==> config.mk <==
export PLATFORM = asap7
export DESIGN_NAME = run_ctrl
export DESIGN_NICKNAME = d
export VERILOG_FILES = /design/src/rtl/run_ctrl_pkg.sv /design/src/rtl/run_ctrl_ch.sv /design/src/rtl/run_ctrl.sv
export SDC_FILE = /design/constraint.sdc
export NUM_CORES = 1
export LEC_CHECK = 0
export ABC_AREA = 1
export BUFFER_PORTS_ARGS = -buffer_cell BUFx2_ASAP7_75t_R
export CAP_MARGIN = 30
export CORE_UTILIZATION = 45
export CORNER = WC
export CTS_BUF_LIST = BUFx2_ASAP7_75t_R
export CTS_CLUSTER_DIAMETER = 10
export DETAILED_ROUTE_END_ITERATION = 10
export PLACE_DENSITY_LB_ADDON = 0.05
export SLEW_MARGIN = 0
export SYNTH_ARGS = -nofsm -noshare
export SYNTH_HDL_FRONTEND = slang
export SYNTH_SLANG_ARGS = --single-unit
export TNS_END_PERCENT = 5
==> constraint.sdc <==
# times in ps, capacitances in fF
create_clock -name clk_i -period 770 [get_ports clk_i]
set_input_delay 77 -clock clk_i [delete_from_list [all_inputs] [get_ports clk_i]]
set_output_delay 77 -clock clk_i [all_outputs]
set_load 1 [all_outputs]
==> src/rtl/run_ctrl_pkg.sv <==
// ---------------------------------------------------------------------------
// run_ctrl_pkg
// Shared types for the run-control / exit monitor.
//   run_state_e : top-level FSM states (HOLD -> RUN -> DONE)
//   exit_mode_e : end-of-run policy (any enabled channel / all enabled channels)
//   verdict_e   : final verdict classes
// ---------------------------------------------------------------------------
package run_ctrl_pkg;

    typedef enum logic [1:0] {
        HOLD = 2'd0,
        RUN  = 2'd1,
        DONE = 2'd2
    } run_state_e;

    typedef enum logic {
        EXIT_ANY = 1'b0,
        EXIT_ALL = 1'b1
    } exit_mode_e;

    typedef enum logic [1:0] {
        PASS    = 2'd0,
        FAIL    = 2'd1,
        TIMEOUT = 2'd2
    } verdict_e;

endpackage : run_ctrl_pkg

==> src/rtl/run_ctrl_ch.sv <==
// ---------------------------------------------------------------------------
// run_ctrl_ch
// One exit-reporting channel: a sticky "exited" flag, the captured exit
// value and a flag telling whether that value was nonzero. Only the first
// enabled strobe seen while the run is active is captured.
//
// Ports
//   i_clk, i_rst      clock, asynchronous active-high reset
//   i_clear           synchronous clear of flag and capture
//   i_run             top FSM is in RUN (strobes outside RUN are ignored)
//   i_en              channel enable
//   i_valid, i_value  exit strobe and value
//   o_exited_next     flag as it will be after this edge (registered | capture)
//   o_nonzero_next    nonzero flag as it will be after this edge
//   o_value_next      captured value as it will be after this edge
// ---------------------------------------------------------------------------
module run_ctrl_ch
    import run_ctrl_pkg::*;
#(
    parameter int VALUE_W = 32
) (
    input  logic               i_clk,
    input  logic               i_rst,
    input  logic               i_clear,
    input  logic               i_run,
    input  logic               i_en,
    input  logic               i_valid,
    input  logic [VALUE_W-1:0] i_value,
    output logic               o_exited_next,
    output logic               o_nonzero_next,
    output logic [VALUE_W-1:0] o_value_next
);

    logic               r_exited;
    logic               r_nonzero;
    logic [VALUE_W-1:0] r_value;
    logic               w_capture;

    // Later strobes on an already-exited channel are dropped.
    assign w_capture = i_run & i_en & i_valid & ~r_exited;

    always_ff @(posedge i_clk or posedge i_rst) begin
        if (i_rst) begin
            r_exited  <= 1'b0;
            r_nonzero <= 1'b0;
            r_value   <= '0;
        end else if (i_clear) begin
            r_exited  <= 1'b0;
            r_nonzero <= 1'b0;
            r_value   <= '0;
        end else if (w_capture) begin
            r_exited  <= 1'b1;
            r_nonzero <= |i_value;
            r_value   <= i_value;
        end
    end

    // Look-ahead views let the top decide the verdict on the same edge the
    // strobe is captured, giving a one-cycle strobe-to-verdict latency.
    assign o_exited_next  = r_exited | w_capture;
    assign o_nonzero_next = w_capture ? (|i_value) : r_nonzero;
    assign o_value_next   = w_capture ? i_value : r_value;

endmodule : run_ctrl_ch

==> src/rtl/run_ctrl.sv <==
// ---------------------------------------------------------------------------
// run_ctrl
// Run-control and exit monitor. Holds the core in reset for RST_HOLD_CYCLES
// edges, latches the boot straps when releasing it, then watches NUM_CH exit
// channels and a programmable cycle watchdog, and reports one sticky
// registered verdict (pass / fail / timeout).
//
// Ports
//   clk_i, rst_i             clock, asynchronous active-high reset
//   clear_i                  synchronous restart into HOLD
//   boot_sel_i               boot strap (0 jtag, 1 flash)
//   execute_from_flash_i     SPI strap
//   exit_mode_i              0 any enabled channel ends run, 1 all must exit
//   ch_en_i                  channel enable mask
//   max_cycles_i             watchdog limit, 0 disables
//   exit_valid_i             per-channel exit strobe
//   exit_value_i             per-channel exit value, channel k at [k*VALUE_W +: VALUE_W]
//   core_rst_no              active-low core reset
//   boot_sel_o,
//   execute_from_flash_o     straps latched at HOLD->RUN
//   done_o                   verdict valid (sticky)
//   pass_o, fail_o, timeout_o one-hot verdict
//   fail_ch_o                lowest failing channel
//   result_value_o           exit value of fail_ch_o on fail, else 0
//   cycle_cnt_o              RUN cycles elapsed (saturating, frozen in DONE)
// ---------------------------------------------------------------------------
module run_ctrl
    import run_ctrl_pkg::*;
#(
    parameter int NUM_CH          = 2,
    parameter int VALUE_W         = 32,
    parameter int CNT_W           = 32,
    parameter int RST_HOLD_CYCLES = 50,
    localparam int CH_W           = (NUM_CH > 1) ? $clog2(NUM_CH) : 1
) (
    input  logic                      clk_i,
    input  logic                      rst_i,
    input  logic                      clear_i,
    input  logic                      boot_sel_i,
    input  logic                      execute_from_flash_i,
    input  logic                      exit_mode_i,
    input  logic [NUM_CH-1:0]         ch_en_i,
    input  logic [CNT_W-1:0]          max_cycles_i,
    input  logic [NUM_CH-1:0]         exit_valid_i,
    input  logic [NUM_CH*VALUE_W-1:0] exit_value_i,
    output logic                      core_rst_no,
    output logic                      boot_sel_o,
    output logic                      execute_from_flash_o,
    output logic                      done_o,
    output logic                      pass_o,
    output logic                      fail_o,
    output logic                      timeout_o,
    output logic [CH_W-1:0]           fail_ch_o,
    output logic [VALUE_W-1:0]        result_value_o,
    output logic [CNT_W-1:0]          cycle_cnt_o
);

    // A counter of $clog2(N) bits holds N-1, the last hold count.
    localparam int                 HOLD_W    = (RST_HOLD_CYCLES > 1) ? $clog2(RST_HOLD_CYCLES) : 1;
    localparam logic [HOLD_W-1:0]  HOLD_LAST = HOLD_W'(RST_HOLD_CYCLES - 1);

    // ------------------------------------------------------------------
    // State and counters
    // ------------------------------------------------------------------
    run_state_e         r_state;
    run_state_e         w_state_next;
    logic [HOLD_W-1:0]  r_hold_cnt;
    logic [CNT_W-1:0]   r_cycle_cnt;

    // Registered outputs and their next values
    logic               r_core_rst_n,  w_core_rst_n_next;
    logic               r_boot_sel,    w_boot_sel_next;
    logic               r_exec_flash,  w_exec_flash_next;
    logic               r_done,        w_done_next;
    logic               r_pass,        w_pass_next;
    logic               r_fail,        w_fail_next;
    logic               r_timeout,     w_timeout_next;
    logic [CH_W-1:0]    r_fail_ch,     w_fail_ch_next;
    logic [VALUE_W-1:0] r_result,      w_result_next;

    // Channel look-ahead views
    logic [NUM_CH-1:0]  w_exited_next;
    logic [NUM_CH-1:0]  w_nonzero_next;
    logic [VALUE_W-1:0] w_value_next [NUM_CH];

    logic               w_run;
    logic               w_hold_done;
    logic [NUM_CH-1:0]  w_exited_en;
    logic [NUM_CH-1:0]  w_fail_vec;
    logic               w_end;
    logic               w_wdog;
    logic               w_run_ends;
    exit_mode_e         w_mode;
    verdict_e           w_verdict;
    logic [CH_W-1:0]    w_fail_ch;
    logic [VALUE_W-1:0] w_fail_value;

    assign w_run       = (r_state == RUN);
    assign w_hold_done = (r_state == HOLD) && (r_hold_cnt == HOLD_LAST);
    assign w_mode      = exit_mode_e'(exit_mode_i);

    // ------------------------------------------------------------------
    // Exit channels
    // ------------------------------------------------------------------
    generate
        for (genvar gi = 0; gi < NUM_CH; gi++) begin : g_ch
            run_ctrl_ch #(
                .VALUE_W (VALUE_W)
            ) u_ch (
                .i_clk          (clk_i),
                .i_rst          (rst_i),
                .i_clear        (clear_i),
                .i_run          (w_run),
                .i_en           (ch_en_i[gi]),
                .i_valid        (exit_valid_i[gi]),
                .i_value        (exit_value_i[gi*VALUE_W +: VALUE_W]),
                .o_exited_next  (w_exited_next[gi]),
                .o_nonzero_next (w_nonzero_next[gi]),
                .o_value_next   (w_value_next[gi])
            );
        end
    endgenerate

    // ------------------------------------------------------------------
    // End condition, watchdog and verdict
    // ------------------------------------------------------------------
    // The mask is applied live, so a channel disabled after exiting no
    // longer counts towards the end condition or the verdict.
    assign w_exited_en = w_exited_next & ch_en_i;
    assign w_fail_vec  = w_exited_en & w_nonzero_next;

    // In ALL mode an empty mask compares equal immediately and ends the run.
    assign w_end = (w_mode == EXIT_ANY) ? (|w_exited_en)
                                        : (w_exited_en == ch_en_i);

    assign w_wdog     = (max_cycles_i != '0) && (r_cycle_cnt >= max_cycles_i);
    assign w_run_ends = w_run && (w_end || w_wdog);

    // Lowest failing index wins: scan downwards so the last hit is the lowest.
    always_comb begin
        w_fail_ch    = '0;
        w_fail_value = '0;
        for (int k = NUM_CH - 1; k >= 0; k--) begin
            if (w_fail_vec[k]) begin
                w_fail_ch    = CH_W'(k);
                w_fail_value = w_value_next[k];
            end
        end
    end

    // An end condition takes priority over the watchdog.
    always_comb begin
        if (w_end) begin
            w_verdict = (|w_fail_vec) ? FAIL : PASS;
        end else begin
            w_verdict = TIMEOUT;
        end
    end

    // ------------------------------------------------------------------
    // FSM: state register
    // ------------------------------------------------------------------
    always_ff @(posedge clk_i or posedge rst_i) begin
        if (rst_i) begin
            r_state <= HOLD;
        end else begin
            r_state <= w_state_next;
        end
    end

    // ------------------------------------------------------------------
    // FSM: next-state logic
    // ------------------------------------------------------------------
    always_comb begin
        w_state_next = r_state;
        if (clear_i) begin
            w_state_next = HOLD;
        end else begin
            case (r_state)
                HOLD:    if (w_hold_done) w_state_next = RUN;
                RUN:     if (w_run_ends)  w_state_next = DONE;
                DONE:    w_state_next = DONE;
                default: w_state_next = HOLD;
            endcase
        end
    end

    // ------------------------------------------------------------------
    // FSM: output logic (next values of the registered outputs)
    // ------------------------------------------------------------------
    always_comb begin
        w_core_rst_n_next = (w_state_next != HOLD);
        w_boot_sel_next   = r_boot_sel;
        w_exec_flash_next = r_exec_flash;
        w_done_next       = r_done;
        w_pass_next       = r_pass;
        w_fail_next       = r_fail;
        w_timeout_next    = r_timeout;
        w_fail_ch_next    = r_fail_ch;
        w_result_next     = r_result;

        if (clear_i) begin
            w_boot_sel_next   = 1'b0;
            w_exec_flash_next = 1'b0;
            w_done_next       = 1'b0;
            w_pass_next       = 1'b0;
            w_fail_next       = 1'b0;
            w_timeout_next    = 1'b0;
            w_fail_ch_next    = '0;
            w_result_next     = '0;
        end else begin
            // Straps are taken on the same edge the core leaves reset.
            if (w_hold_done) begin
                w_boot_sel_next   = boot_sel_i;
                w_exec_flash_next = execute_from_flash_i;
            end
            if (w_run_ends) begin
                w_done_next    = 1'b1;
                w_pass_next    = (w_verdict == PASS);
                w_fail_next    = (w_verdict == FAIL);
                w_timeout_next = (w_verdict == TIMEOUT);
                w_fail_ch_next = (w_verdict == FAIL) ? w_fail_ch : '0;
                w_result_next  = (w_verdict == FAIL) ? w_fail_value : '0;
            end
        end
    end

    // ------------------------------------------------------------------
    // Output registers
    // ------------------------------------------------------------------
    always_ff @(posedge clk_i or posedge rst_i) begin
        if (rst_i) begin
            r_core_rst_n <= 1'b0;
            r_boot_sel   <= 1'b0;
            r_exec_flash <= 1'b0;
            r_done       <= 1'b0;
            r_pass       <= 1'b0;
            r_fail       <= 1'b0;
            r_timeout    <= 1'b0;
            r_fail_ch    <= '0;
            r_result     <= '0;
        end else begin
            r_core_rst_n <= w_core_rst_n_next;
            r_boot_sel   <= w_boot_sel_next;
            r_exec_flash <= w_exec_flash_next;
            r_done       <= w_done_next;
            r_pass       <= w_pass_next;
            r_fail       <= w_fail_next;
            r_timeout    <= w_timeout_next;
            r_fail_ch    <= w_fail_ch_next;
            r_result     <= w_result_next;
        end
    end

    // ------------------------------------------------------------------
    // Hold and cycle counters
    // ------------------------------------------------------------------
    always_ff @(posedge clk_i or posedge rst_i) begin
        if (rst_i) begin
            r_hold_cnt <= '0;
        end else if (clear_i || (r_state != HOLD)) begin
            r_hold_cnt <= '0;
        end else if (!w_hold_done) begin
            r_hold_cnt <= r_hold_cnt + HOLD_W'(1);
        end
    end

    // Counts every RUN edge (including the one entering DONE), saturates,
    // and freezes in DONE.
    always_ff @(posedge clk_i or posedge rst_i) begin
        if (rst_i) begin
            r_cycle_cnt <= '0;
        end else if (clear_i || (r_state == HOLD)) begin
            r_cycle_cnt <= '0;
        end else if (w_run && (r_cycle_cnt != '1)) begin
            r_cycle_cnt <= r_cycle_cnt + CNT_W'(1);
        end
    end

    assign core_rst_no          = r_core_rst_n;
    assign boot_sel_o           = r_boot_sel;
    assign execute_from_flash_o = r_exec_flash;
    assign done_o               = r_done;
    assign pass_o               = r_pass;
    assign fail_o               = r_fail;
    assign timeout_o            = r_timeout;
    assign fail_ch_o            = r_fail_ch;
    assign result_value_o       = r_result;
    assign cycle_cnt_o          = r_cycle_cnt;

endmodule : run_ctrl

After elaboration in Yosys (flattened, before gate mapping)
Index checks and enable logic that the tools add are counted.

cells by class
  muxes and demuxes = 45
  reductions and logical operators = 21
  bitwise operators = 12
  equal/unequal tests = 8
  add/subtract/negate cells = 2
  order comparisons = 1

operators with widths
  kind                     count
  $mux W32                 11
  $reduce_or A32 Y1        2
  $add A32 B1 Y32 const B  1
  $ge A32 B32 Y1           1
  $ne A32 B32 Y1 const B   1
  $reduce_bool A32 Y1      1
  $mux W1                  27
  $reduce_bool A2 Y1       7
  $mux W6                  2
  $mux W2                  4
  $add A6 B1 Y6 const B    1
  $and A1 B1 Y1            6
  $eq A6 B6 Y1 const B     1
  $pmux W2 S3              1
  $and A2 B2 Y2            2
  $eq A2 B1 Y1 const B     2
  $eq A2 B2 Y1 const B     2
  $logic_and A1 B1 Y1      4
  $logic_not A2 Y1         2
  $reduce_or A2 Y1         2
  $logic_or A1 B1 Y1       3
  $eq A2 B2 Y1             1
  $ne A2 B1 Y1 const B     1
  $not A1 Y1               2
  $or A1 B1 Y1             2

word-level totals
  output and inout port bits = 72
  input port bits = 106
  bits in registers = 148

Logic depth before layout (Yosys ltp)
Gate-level depths: netlist of run 1.

  word-level depth = 14
  depth in mapped cells = 16
  mapped depth without buffers = 14

By module
A second synthesis of run 1 with hierarchy kept.

second synthesis, totals
  cells, all modules = 1197
  area, all modules = 157.070 µm²

by module, submodules not included
  module       cells an instance  area an instance (µm²)  instances
  run_ctrl     763                96.359                  1
  run_ctrl_ch  217                30.356                  2

Worst setup path after synthesis of run 1
OpenSTA, ideal clock, no wires.

  kind = reg-to-reg
  start = register r_state[0]
  end = register r_result[10] (netlist: result_value_o[10])
  path buffers = 2
  arrival time = 517.4 ps
  library setup time = 35.7 ps
  setup slack = 216.9 ps
  cell stages (with the launch flop) = 15
  cell sequence = DFFASRHQNx1 -> NOR2x2 -> NAND2x2 -> AO21x1 -> AO21x1 -> NAND2x2 -> AND2x4 -> BUFx6f -> NAND2x2 -> NOR2x2 -> INVx4 -> BUFx12f -> OAI21x1 -> OAI21x1 -> NAND2x2

on the way
  cells in the longest elaborated chain, start to end = 14
  elaborated cells on any way between the ends = 30

ends and longest elaborated chain
  item                        RTL line           RTL
  start: declaration          run_ctrl.sv:65     run_state_e r_state;
  start signal: assignment    run_ctrl.sv:167    r_state <= w_state_next;
  $eq A2 B1 Y1 *              run_ctrl.sv:98     assign w_run = (r_state == RUN);
  $and A1 B1 Y1 (3 in a row)  run_ctrl_ch.sv:40  assign w_capture = i_run & i_en & i_valid & ~r_exited;
  $or A1 B1 Y1                run_ctrl_ch.sv:60  assign o_exited_next = r_exited | w_capture;
  $and A2 B2 Y2               run_ctrl.sv:129    assign w_exited_en = w_exited_next & ch_en_i;
  $and A2 B2 Y2               run_ctrl.sv:130    assign w_fail_vec = w_exited_en & w_nonzero_next;
  $reduce_or A2 Y1            run_ctrl.sv:154    w_verdict = (|w_fail_vec) ? FAIL : PASS;
  $mux W1                     run_ctrl.sv:154
  $mux W2                     run_ctrl.sv:153    if (w_end) begin
  $eq A2 B1 Y1                run_ctrl.sv:223    w_result_next = (w_verdict == FAIL) ? w_fail_value : '0;
  $mux W32                    run_ctrl.sv:223
  $mux W32                    run_ctrl.sv:217    if (w_run_ends) begin
  $mux W32                    run_ctrl.sv:202    if (clear_i) begin
  end signal: assignment      run_ctrl.sv:251    r_result <= w_result_next;
  end: declaration            run_ctrl.sv:79     logic [VALUE_W-1:0] r_result, w_result_next;

Mark *: on every way between the ends. The rest lies on a longest branch, timed or not. The select of a mux whose other input is x is not followed.
A chain may end at the register's enable or synchronous reset.

Worst setup path after layout of run 1
  start = register r_cycle_cnt[1] (netlist: cycle_cnt_o[1])
  end = register r_cycle_cnt[22] (netlist: cycle_cnt_o[22])

on the way
  cells in the longest elaborated chain, start to end = 3
  elaborated cells on any way between the ends = 6

ends and longest elaborated chain
  item                                               RTL line                          RTL
  start: declaration                                 run_ctrl.sv:68                    logic [CNT_W-1:0] r_cycle_cnt;
  start signal: assignment                           run_ctrl.sv:276                   r_cycle_cnt <= r_cycle_cnt + CNT_W'(1);
  $add A32 B1 Y32 or $ne A32 B32 Y1 (tied branches)  run_ctrl.sv:276, run_ctrl.sv:275
  $mux W32 or $logic_and A1 B1 Y1 (tied branches)    run_ctrl.sv:275                   end else if (w_run && (r_cycle_cnt != '1)) begin
  $mux W32 or $reduce_bool A2 Y1 (tied branches)     n/a

Several ways; a longest one is shown, not always the timed one. The select of a mux whose other input is x is not followed.

==> metrics, run 1 <==
outcome=complete, no violations; # fillers=~1900; placed insts=~1500; combinational fraction of design power=0.163; vias per cell=around 6.6; chip height=20.18 um; core area=between 300 and 400 um2; Setup crit start kind=flop; vias in the first global route=slightly below 10000; fin crit share=0.8558; Sequential Power Share=0.424; Worst Skew=between 10 and 15 ps; DR pass1 iterations=3; routed len/inst=2.014 um; final hold vios=0; final setup fails=0; Ys Warns=1; Avg Cell Area, Syn=between 0.1 and 0.15 um2; # IOs=~180; Seq/Total Area, Yosys=0.3774; PD cells=1295 nW/um2; GRT overflow=0; Peak VDD IR=627.0 uV; Layout Utilization=0.5322; Compound-Gate Fraction of Synth Area=0.1804; latest clock arrival within the worst-skew pair=between 100 and 150 ps; CTS Buffer Depth=2; worst hold start=exit_value_i[38]; Antenna diodes=0; fin cells=approximately 1600; post-synth cell types=38; Core Rows=67; layout cell share with drive strength beyond 1=0.3548; Setup TNS=0 ps; post-synth top area share=0.3774; # H-tree levels=4; prevailing post-synth register cell=DFFASRHQNx1; Psw=90.10 uW; Area growth syn-to-layout=17.52%; PortBufs=177; Worst EP required=around 870 ps; Simple-Gate Fraction of Synth Area=0.3081; final WL=approximately 3200 um; Initial Utilization=0.4529; Root Driver=BUFx2; RSZ-0062 raised after global routing=no; Min-Delay Endpoint=g_ch[1].u_ch.r_value[6]$_DFF_PP0_; total vias in the final route=between 10000 and 15000; post-detail-place hpwl=2248 um; Syn Std Cell Area=148.7 um2; worst r2r dst=cycle_cnt_o[22]$_DFFE_PP0P_; sw frac=0.3982; worst-case reg-to-reg path depth=10; global-route wire length before repair=around 5000 um; Int Power=approximately 130 uW; TritonCTS clock tree=done; Antenna Violating Nets Remaining=0; commonest non-fill, non-tap cells in the layout=270 x BUFx2, 148 x DFFASRHQNx1, 148 x TIEHIx1, 123 x NAND2x1, 119 x OAI21x1; DRC viols=0; Max-slew headroom=0.2802; max cap viols=0; FF+latch count, synth=148; minimum clock period=roughly 660 ps; Pleak=slightly below 2000 nW; largest family of logic cells by synthesized area=simple AND/OR/NAND/NOR gates; CTS Buf Count=17; 1st-iter DRT viols=150; Synth area leader=DFFASRHQNx1; hold depth=5; CTS clk-pin slew, worst paths=70 ps; reg2reg setup slack=111 ps; Final Max Tran Viols=0; all-layer global routing usage=0.09557; Worst-Margin Slew=230.3 ps; XOR/XNOR share of the synthesized area=0.04423; nets=1536; largest net degree at the start of global routing=83; clock share of power=0.412; fraction of registers with async set/reset=1.000; commonest non-fill, non-tap cell in the layout=BUFx2; kind of critical path=flop to flop; Critical Path End Type=flop; full die area=between 400 and 500 um2; adder-cell share of the synthesized area=0.01148; DIE WIDTH=20.18 um; f_max=approximately 1500 MHz; Worst Hold Class=input pin to flop; Synth area leaders=DFFASRHQNx1 38%, OAI21x1 9.3%, NAND2x1 7.2%; Resized Gates After CTS=0; FF-to-FF Start=cycle_cnt_o[1]$_DFFE_PP0P_; # clock sinks=between 100 and 150; arrival time at the worst endpoint=755 ps; crit path max fanout=10; Mapped Cells=between 1000 and 1500; routability congestion estimate=around 0.57
==> per-layer routing <==
metal	wire, um	track usage	share of wire
M7	0	0	0
M6	0	0	0
M5	87	0.02195	0.027
M4	241	0.02648	0.076
M3	1623	0.2040	0.51
M2	1224	0.2122	0.39
==> metrics by stage <==
| stage | area [um2] | hold slack [ps] | power (mW) | setup WS, ps |
|---|---|---|---|---|
| 2_1_floorplan | 155.1 | 78.68 | 0.1190 | 216.9 |
| 3_3_place_gp | 167.1 | 81.33 | 0.1317 | 128.2 |
| 3_5_place_dp | 167.1 | 82.63 | 0.1317 | 119.9 |
| 4_1_cts | 174.0 | 0.03822 | 0.2278 | 103.0 |
| 5_1_grt | 174.7 | 1.402 | 0.2362 | 75.71 |
| 6_report | 174.7 | 17.16 | 0.2263 | 111.0 |
==> registers in the layout, indices dropped and copies added (netlist names) <==
signal and flops:
done_o 1, g_ch.u_ch.r_value 64, timeout_o 1, core_rst_no 1, r_hold_cnt 6, result_value_o 32, fail_o 1, pass_o 1
boot_sel_o 1, fail_ch_o 1, r_state 2, cycle_cnt_o 32, g_ch.u_ch.r_nonzero 2, g_ch.u_ch.r_exited 2, execute_from_flash_o 1
==> logic make-up after synthesis <==
kind of cell | Yosys count
xor gates and xnor gates | 41
DFF | 148
AOI/OAI and AO/OA | 245
buffers and inverters | 186
and+or+nand+nor | 435
adders and majority gates | 13
other | 1
==> synth_stat cells (all sizes together) (4+ instances only) <==
| cell type | instances |
|---|---|
| OR2 | 14 |
| OA21 | 45 |
| AO22 | 4 |
| XNOR2 | 8 |
| BUF | 67 |
| OR4 | 28 |
| OAI21 | 119 |
| DFFASRHQN | 148 |
| NAND2 | 157 |
| NOR3 | 9 |
| NOR2 | 108 |
| AO21 | 44 |
| AOI21 | 29 |
| AND3 | 21 |
| AND2 | 46 |
| MAJ | 13 |
| NAND3 | 46 |
| XOR2 | 33 |
| INV | 119 |
==> layout make-up <==
cell class,count,area [um2],area share
Multi-Input combinational cell,734,80.89,0.4630
Sequential cell,148,56.10,0.3211
Timing Repair Buffer,262,19.44,0.1112
Tie cell,148,6.474,0.03706
Inverter,119,5.497,0.03146
Tap cell,134,3.907,0.02237
Clock buffer,18,1.312,0.007511
Clock inverter,14,1.079,0.006176
==> timing repair <==
item	CTS	global route
setup buffers	0	0
endpoints found under the setup margin	0	0
endpoints found under the hold margin	139	25
hold buffers	61	10
==> worst max-delay path, stage by stage, from the launching register on <==
cell	delay, ps
DFFASRHQNx1	150
NOR2x2	39
NAND3x1	36
NOR3x1	35
NAND3x1	59
NOR3x2	51
NAND3x2	52
NOR2x2	33
AOI21x1	93
OAI21x1	42
AOI21x1	23
==> power groups by stage <==
stage               clock [mW]  combinational [mW]  sequential, mW
floorplan                    0              0.0196          0.0995
global placement             0              0.0322          0.0995
detailed placement           0              0.0322          0.0995
CTS                     0.0954              0.0363          0.0961
global route             0.101              0.0392          0.0961
finish                  0.0933              0.0369          0.0961
==> how the worst max path moves through the flow <==
stage                          startpoint                              to  slack (ps)  cells past startpoint
2_1_floorplan        r_state[0]$_DFF_PP0_  result_value_o[10]$_DFFE_PP0P_         217                     14
3_3_place_gp   cycle_cnt_o[1]$_DFFE_PP0P_     cycle_cnt_o[24]$_DFFE_PP0P_         128                     10
3_5_place_dp   cycle_cnt_o[1]$_DFFE_PP0P_     cycle_cnt_o[27]$_DFFE_PP0P_         120                     10
4_1_cts        cycle_cnt_o[1]$_DFFE_PP0P_     cycle_cnt_o[27]$_DFFE_PP0P_         103                     10
5_1_grt        cycle_cnt_o[1]$_DFFE_PP0P_     cycle_cnt_o[22]$_DFFE_PP0P_          76                     10
6_report       cycle_cnt_o[1]$_DFFE_PP0P_     cycle_cnt_o[22]$_DFFE_PP0P_         111                     10
No activity file was read; power rests on OpenSTA's default activity.
==> inputs of run 2 (changes only) <==
- CORE_ASPECT_RATIO: unset -> 1.4
==> run 2 against run 1 <==
  * Clock skew fell by 1.3 ps
  * Final cell count up 2.2%
  * Non-clock buffer count grew 13
  * Die area grew 0.26%
  * Setup slack worse by 12 ps
  * Total power shrank 3.8%
  * Maximum frequency shrank 1.8%
  * Highest routed layer unchanged
==> metrics, run 2 (synthesized netlist as in run 1, its figures left out) <==
chip height=23.51 um; Antenna Violating Nets Remaining=0; outcome=complete, no violations; full die area=408.1 um2; Area growth syn-to-layout=18.48%; global-route wire length before repair=5030 um; vias in the first global route=around 9700; routability congestion estimate=around 0.57; Root Driver=BUFx2; PD cells=between 1000 and 1500 nW/um2; Max-slew headroom=0.2448; Antenna diodes=0; Global Route M3 Usage=0.2095; FF+latch area=56.10 um2; layout cell share with drive strength beyond 1=0.3597; Setup TNS=0 ps; DIE WIDTH=between 15 and 20 um; CTS Buffer Depth=2; Worst EP required=between 800 and 900 ps; grt M2 use=0.2081; max FFs per register=between 60 and 70; worst-case reg-to-reg path depth=11; FF-to-FF Start=cycle_cnt_o[1]$_DFFE_PP0P_; commonest non-fill, non-tap cells in the layout=286 x BUFx2, 148 x DFFASRHQNx1, 148 x TIEHIx1, 123 x NAND2x1, 119 x OAI21x1; nets=1549; dpl ws=110.8 ps; # fillers=1892; CTS Buf Count=17; fin cells=1612; worst r2r dst=cycle_cnt_o[10]$_DFFE_PP0P_; largest net degree at the start of global routing=91; register with the most flip-flops=g_ch.u_ch.r_value; final WL=between 3000 and 4000 um; final hold vios=0; Setup crit start kind=flop; Critical Path End Type=flop; all-layer global routing usage=0.09693; kind of critical path=flop to flop; reg2reg setup slack=99 ps; minimum clock period=671.2 ps; latest clock arrival within the worst-skew pair=around 130 ps; Top delay family on crit path=simple AND/OR/NAND/NOR gates; Cell Chain, Critical Path=NOR2x2 -> NAND3x1 -> NOR3x1 -> NAND3x1 -> NOR3x2 -> NAND3x2 -> NOR2x2 -> AOI21x1 -> BUFx5 -> NAND2x1 -> OAI21x1; final worst slack=approximately 100 ps; RSZ-0062 raised after global routing=no; Peak VDD IR=628.6 uV; Core Rows=between 70 and 80; fin crit share=0.8717; CP peak stage delay=between 100 and 150 ps; GR Layer Usage M4=0.02863; Worst Hold Class=input pin to async pin; routed len/inst=2.002 um; Worst-Margin Slew=241.7 ps; multi-input logic area=about 81 um2; arrival time at the worst endpoint=765 ps; 1st-iter DRT viols=99; placed insts=1500; Pleak=~2000 nW; total vias in the final route=10330; PortBufs=between 150 and 200; # IOs=approximately 180; core area=about 330 um2; # H-tree levels=4; DRC viols=0; # clock sinks=about 150; Post-CTS Setup Bufs=0; post-detail-place hpwl=2376 um; Final Max Tran Viols=0; Buf/Inv on CP=1; Initial Utilization=0.4561; CTS clk-pin slew, worst paths=slightly below 60 ps; f_max=1490 MHz; vias per cell=approximately 6.4; GRT busiest layer=M3; crit path max fanout=17; Worst Skew=between 10 and 15 ps; max cap viols=0; commonest non-fill, non-tap cell in the layout=BUFx2; Slowest-stage cell, CP=DFFASRHQNx1; TritonCTS clock tree=done; GRT overflow=0; final setup fails=0; DR pass1 iterations=4
[run 2: cell count changes in the layout (fill, tap and decap cells not counted), moves of 2 or more]
| cell | before | now |
|---|---|---|
| INVx5 | 3 | 0 |
| BUFx6f | 1 | 3 |
| BUFx2 | 270 | 286 |
| INVx2 | 11 | 13 |
| INVx4 | 4 | 1 |
[run 2: layout make-up]
cell class | instances | share of cell area
multi-input combinational | 734 | 0.4593
sequential | 148 | 0.3185
tie | 148 | 0.03676
clock buffer | 21 | 0.008692
clock inverter | 9 | 0.003146
tap | 158 | 0.02616
timing repair buffer | 275 | 0.1162
inverter | 119 | 0.03121
[run 2: how the worst max path moves through the flow]
stage                                                 to  slack [ps]                  startpoint  depth (start not counted)
final                        cycle_cnt_o[10]$_DFFE_PP0P_          99  cycle_cnt_o[1]$_DFFE_PP0P_                         11
after detailed placement      cycle_cnt_o[6]$_DFFE_PP0P_         111  cycle_cnt_o[1]$_DFFE_PP0P_                         11
after floorplan           result_value_o[10]$_DFFE_PP0P_         217        r_state[0]$_DFF_PP0_                         14
after CTS                    cycle_cnt_o[10]$_DFFE_PP0P_          96  cycle_cnt_o[1]$_DFFE_PP0P_                         11
after global placement        cycle_cnt_o[5]$_DFFE_PP0P_         119  cycle_cnt_o[1]$_DFFE_PP0P_                         11
after global routing         cycle_cnt_o[11]$_DFFE_PP0P_          63  cycle_cnt_o[1]$_DFFE_PP0P_                         11
[run 2: per-stage QoR]
step                      hold WS (ps)  cell area (um2)  power (mW)  utilization
final                            11.53            176.1      0.2177       0.5403
after global routing            0.5657            176.1      0.2286       0.5403
after CTS                      0.02107            175.0      0.2198       0.5367
after detailed placement         82.95            168.1      0.1316       0.5156
after global placement           81.47            168.1      0.1315       0.5156
after floorplan                  78.68            155.1      0.1190            -
[run 2: what timing repair did]
item | in CTS | in global routing
hold buffers | 66 | 16
resized for setup | 0 | 0
endpoints found under the hold margin | 113 | 16
[run 2: routing by layer]
layer | wire length (um) | up-vias | share of wire
M7 | 0 | - | 0
M6 | 0 | 0 | 0
M5 | 97 | 0 | 0.030
M4 | 238 | 81 | 0.074
M3 | 1706 | 417 | 0.53
M2 | 1185 | 5795 | 0.37
M1 | - | 4032 | -
[run 2: worst min-delay path: cells and delay by family]
family / cells / cell delay, ps
buffers and inverters: 3 / 129
[run 2: power by group]
group          internal [mW]  leakage (nW)  switching, mW  total, mW
combinational         0.0138          1660         0.0217     0.0371
sequential            0.0955           265       0.000270     0.0960
clock                 0.0241          26.9         0.0604     0.0846
==> inputs of run 3 (changes only) <==
- CORE_UTILIZATION: 45 -> 54
==> run 3 against run 2 <==
  * Sequential share of layout area up 0.21 points
  * Combinational power about the same
  * Die area is 15% lower
  * First-iteration DRC count increased by 87%
  * Largest power group unchanged
  * Highest routed layer unchanged
  * Via count rose by 1.2%
  * Global-route usage rose by 1.5 points
  * Critical path type unchanged
==> metrics, run 3 (synthesized netlist as in run 1, its figures left out) <==
hold depth=5; minimum clock period=between 600 and 700 ps; max cap viols=0; worst hold start=ch_en_i[1]; Setup crit start kind=flop; final WL=just over 3000 um; outcome=complete, no violations; final setup fails=0; nets=1538; layout cell share with drive strength beyond 1=0.3557; core area=approximately 270 um2; CP peak stage delay=147 ps; kind of critical path=flop to flop; placed insts=roughly 1500; PD cells=between 1000 and 1500 nW/um2; RSZ-0062 raised after global routing=no; final hold vios=0; all-layer global routing usage=0.1116; 1st-iter DRT viols=around 190; Worst-Margin Slew=approximately 250 ps; Worst Skew=12.43 ps; Critical Path End Type=flop; Worst EP required=867 ps; Antenna Violating Nets Remaining=0; commonest non-fill, non-tap cells in the layout=272 x BUFx2, 148 x DFFASRHQNx1, 148 x TIEHIx1, 123 x NAND2x1, 119 x OAI21x1; Cell Chain, Critical Path=NOR2x2 -> NAND3x1 -> NOR3x1 -> NAND3x1 -> NOR3x2 -> NAND3x2 -> NOR2x2 -> AOI21x1 -> OAI21x1 -> AOI21x1; vias per cell=between 6 and 7; routability congestion estimate=between 0.5 and 0.6; CTS Buf Count=17; Layout Utilization=0.6436; routed len/inst=roughly 2 um; commonest non-fill, non-tap cell in the layout=BUFx2; Pleak=about 1900 nW; Slowest-stage cell, CP=DFFASRHQNx1; PortBufs=roughly 180; arrival time at the worst endpoint=between 700 and 800 ps; worst r2r dst=cycle_cnt_o[22]$_DFFE_PP0P_; Worst Hold Class=input pin to flop; Root Driver=BUFx2; fin cells=about 1600; chip height=around 22 um; # IOs=between 150 and 200; post-detail-place hpwl=2226 um; Setup TNS=0 ps; Max-slew headroom=0.2204; reg2reg setup slack=105 ps; register with the most flip-flops=g_ch.u_ch.r_value; worst-case reg-to-reg path depth=10; max FFs per register=between 60 and 70; total vias in the final route=~10000; Core Rows=just over 70; Post-CTS Setup Bufs=0; Min-Delay Endpoint=pass_o$_DFFE_PP0P_; Antenna diodes=0; DIE WIDTH=between 15 and 20 um; FF-to-FF Start=cycle_cnt_o[1]$_DFFE_PP0P_; CTS Buffer Depth=2; Area growth syn-to-layout=17.71%; GRT overflow=0; vias in the first global route=approximately 10000; full die area=roughly 350 um2; f_max=approximately 1500 MHz; Initial Utilization=0.5468; Peak VDD IR=713.9 uV; largest net degree at the start of global routing=85; global-route wire length before repair=between 4000 and 5000 um; CP startpoint=cycle_cnt_o[1]$_DFFE_PP0P_; CTS clk-pin slew, worst paths=57 ps; DR pass1 iterations=4; Final Max Tran Viols=0; TritonCTS clock tree=done; fin crit share=0.8636; DRC viols=0; # clock sinks=~150; # H-tree levels=4; latest clock arrival within the worst-skew pair=135 ps; crit path max fanout=10
run 3: cell count changes in the layout (fill, tap and decap cells not counted):
| cell | delta |
|---|---|
| BUFx2 | -14 |
| INVx2 | +4 |
| INVx4 | +3 |
| BUFx5 | +2 |
| BUFx6f | -2 |
| INVx3 | -2 |
run 3: critical path, delay by kind of cell (launching register included):
family	cells	cell delay, ps
DFF	1	147
AOI/OAI and AO/OA	3	163
and+or+nand+nor	7	314
run 3: per-stage QoR:
step	setup slack (ps)	instance area, um2	hold slack [ps]	power (mW)
after floorplan	216.9	155.1	78.68	0.1190
after global placement	130.5	167.4	82.97	0.1313
after detailed placement	119.5	167.4	82.61	0.1313
final	105.1	175.0	17.09	0.2197
after global routing	84.22	175.0	1.617	0.2296
after CTS	108.9	174.3	0.1438	0.2208
run 3: layout make-up:
class	count	area (um2)
clock inverters	14	0.9040
clock buffers	18	1.312
flip-flops and latches	148	56.10
fillers	1565	96.90
well taps	144	4.199
inverters	119	5.497
tie cells	148	6.474
multi-input cells	734	80.89
repair buffers	264	19.61
run 3: power by group:
group          internal [mW]  total, mW  switching [mW]
clock                 0.0231     0.0866          0.0634
combinational         0.0138     0.0371          0.0217
sequential            0.0955     0.0960        0.000268
run 3: metal layers:
layer  track usage  vias to the layer above  wire [um]
M2          0.2309                     5824       1076
M1               -                     4012          -
M6               0                        0          0
M3          0.2482                      504       1670
M5         0.03597                        0        114
M7               0                        -          0
M4         0.02661                      107        228
run 3: worst max path at each step:
stage | to | slack, ps | cells after the start
6_report | cycle_cnt_o[22]$_DFFE_PP0P_ | 105 | 10
5_1_grt | cycle_cnt_o[27]$_DFFE_PP0P_ | 84 | 10
4_1_cts | cycle_cnt_o[22]$_DFFE_PP0P_ | 109 | 10
3_5_place_dp | cycle_cnt_o[22]$_DFFE_PP0P_ | 119 | 10
3_3_place_gp | cycle_cnt_o[24]$_DFFE_PP0P_ | 130 | 10
2_1_floorplan | result_value_o[10]$_DFFE_PP0P_ | 217 | 14
run 3: timing repair:
item	in CTS	in global routing
hold buffers	65	9
resized for setup	0	0
hold endpoints to repair	145	24
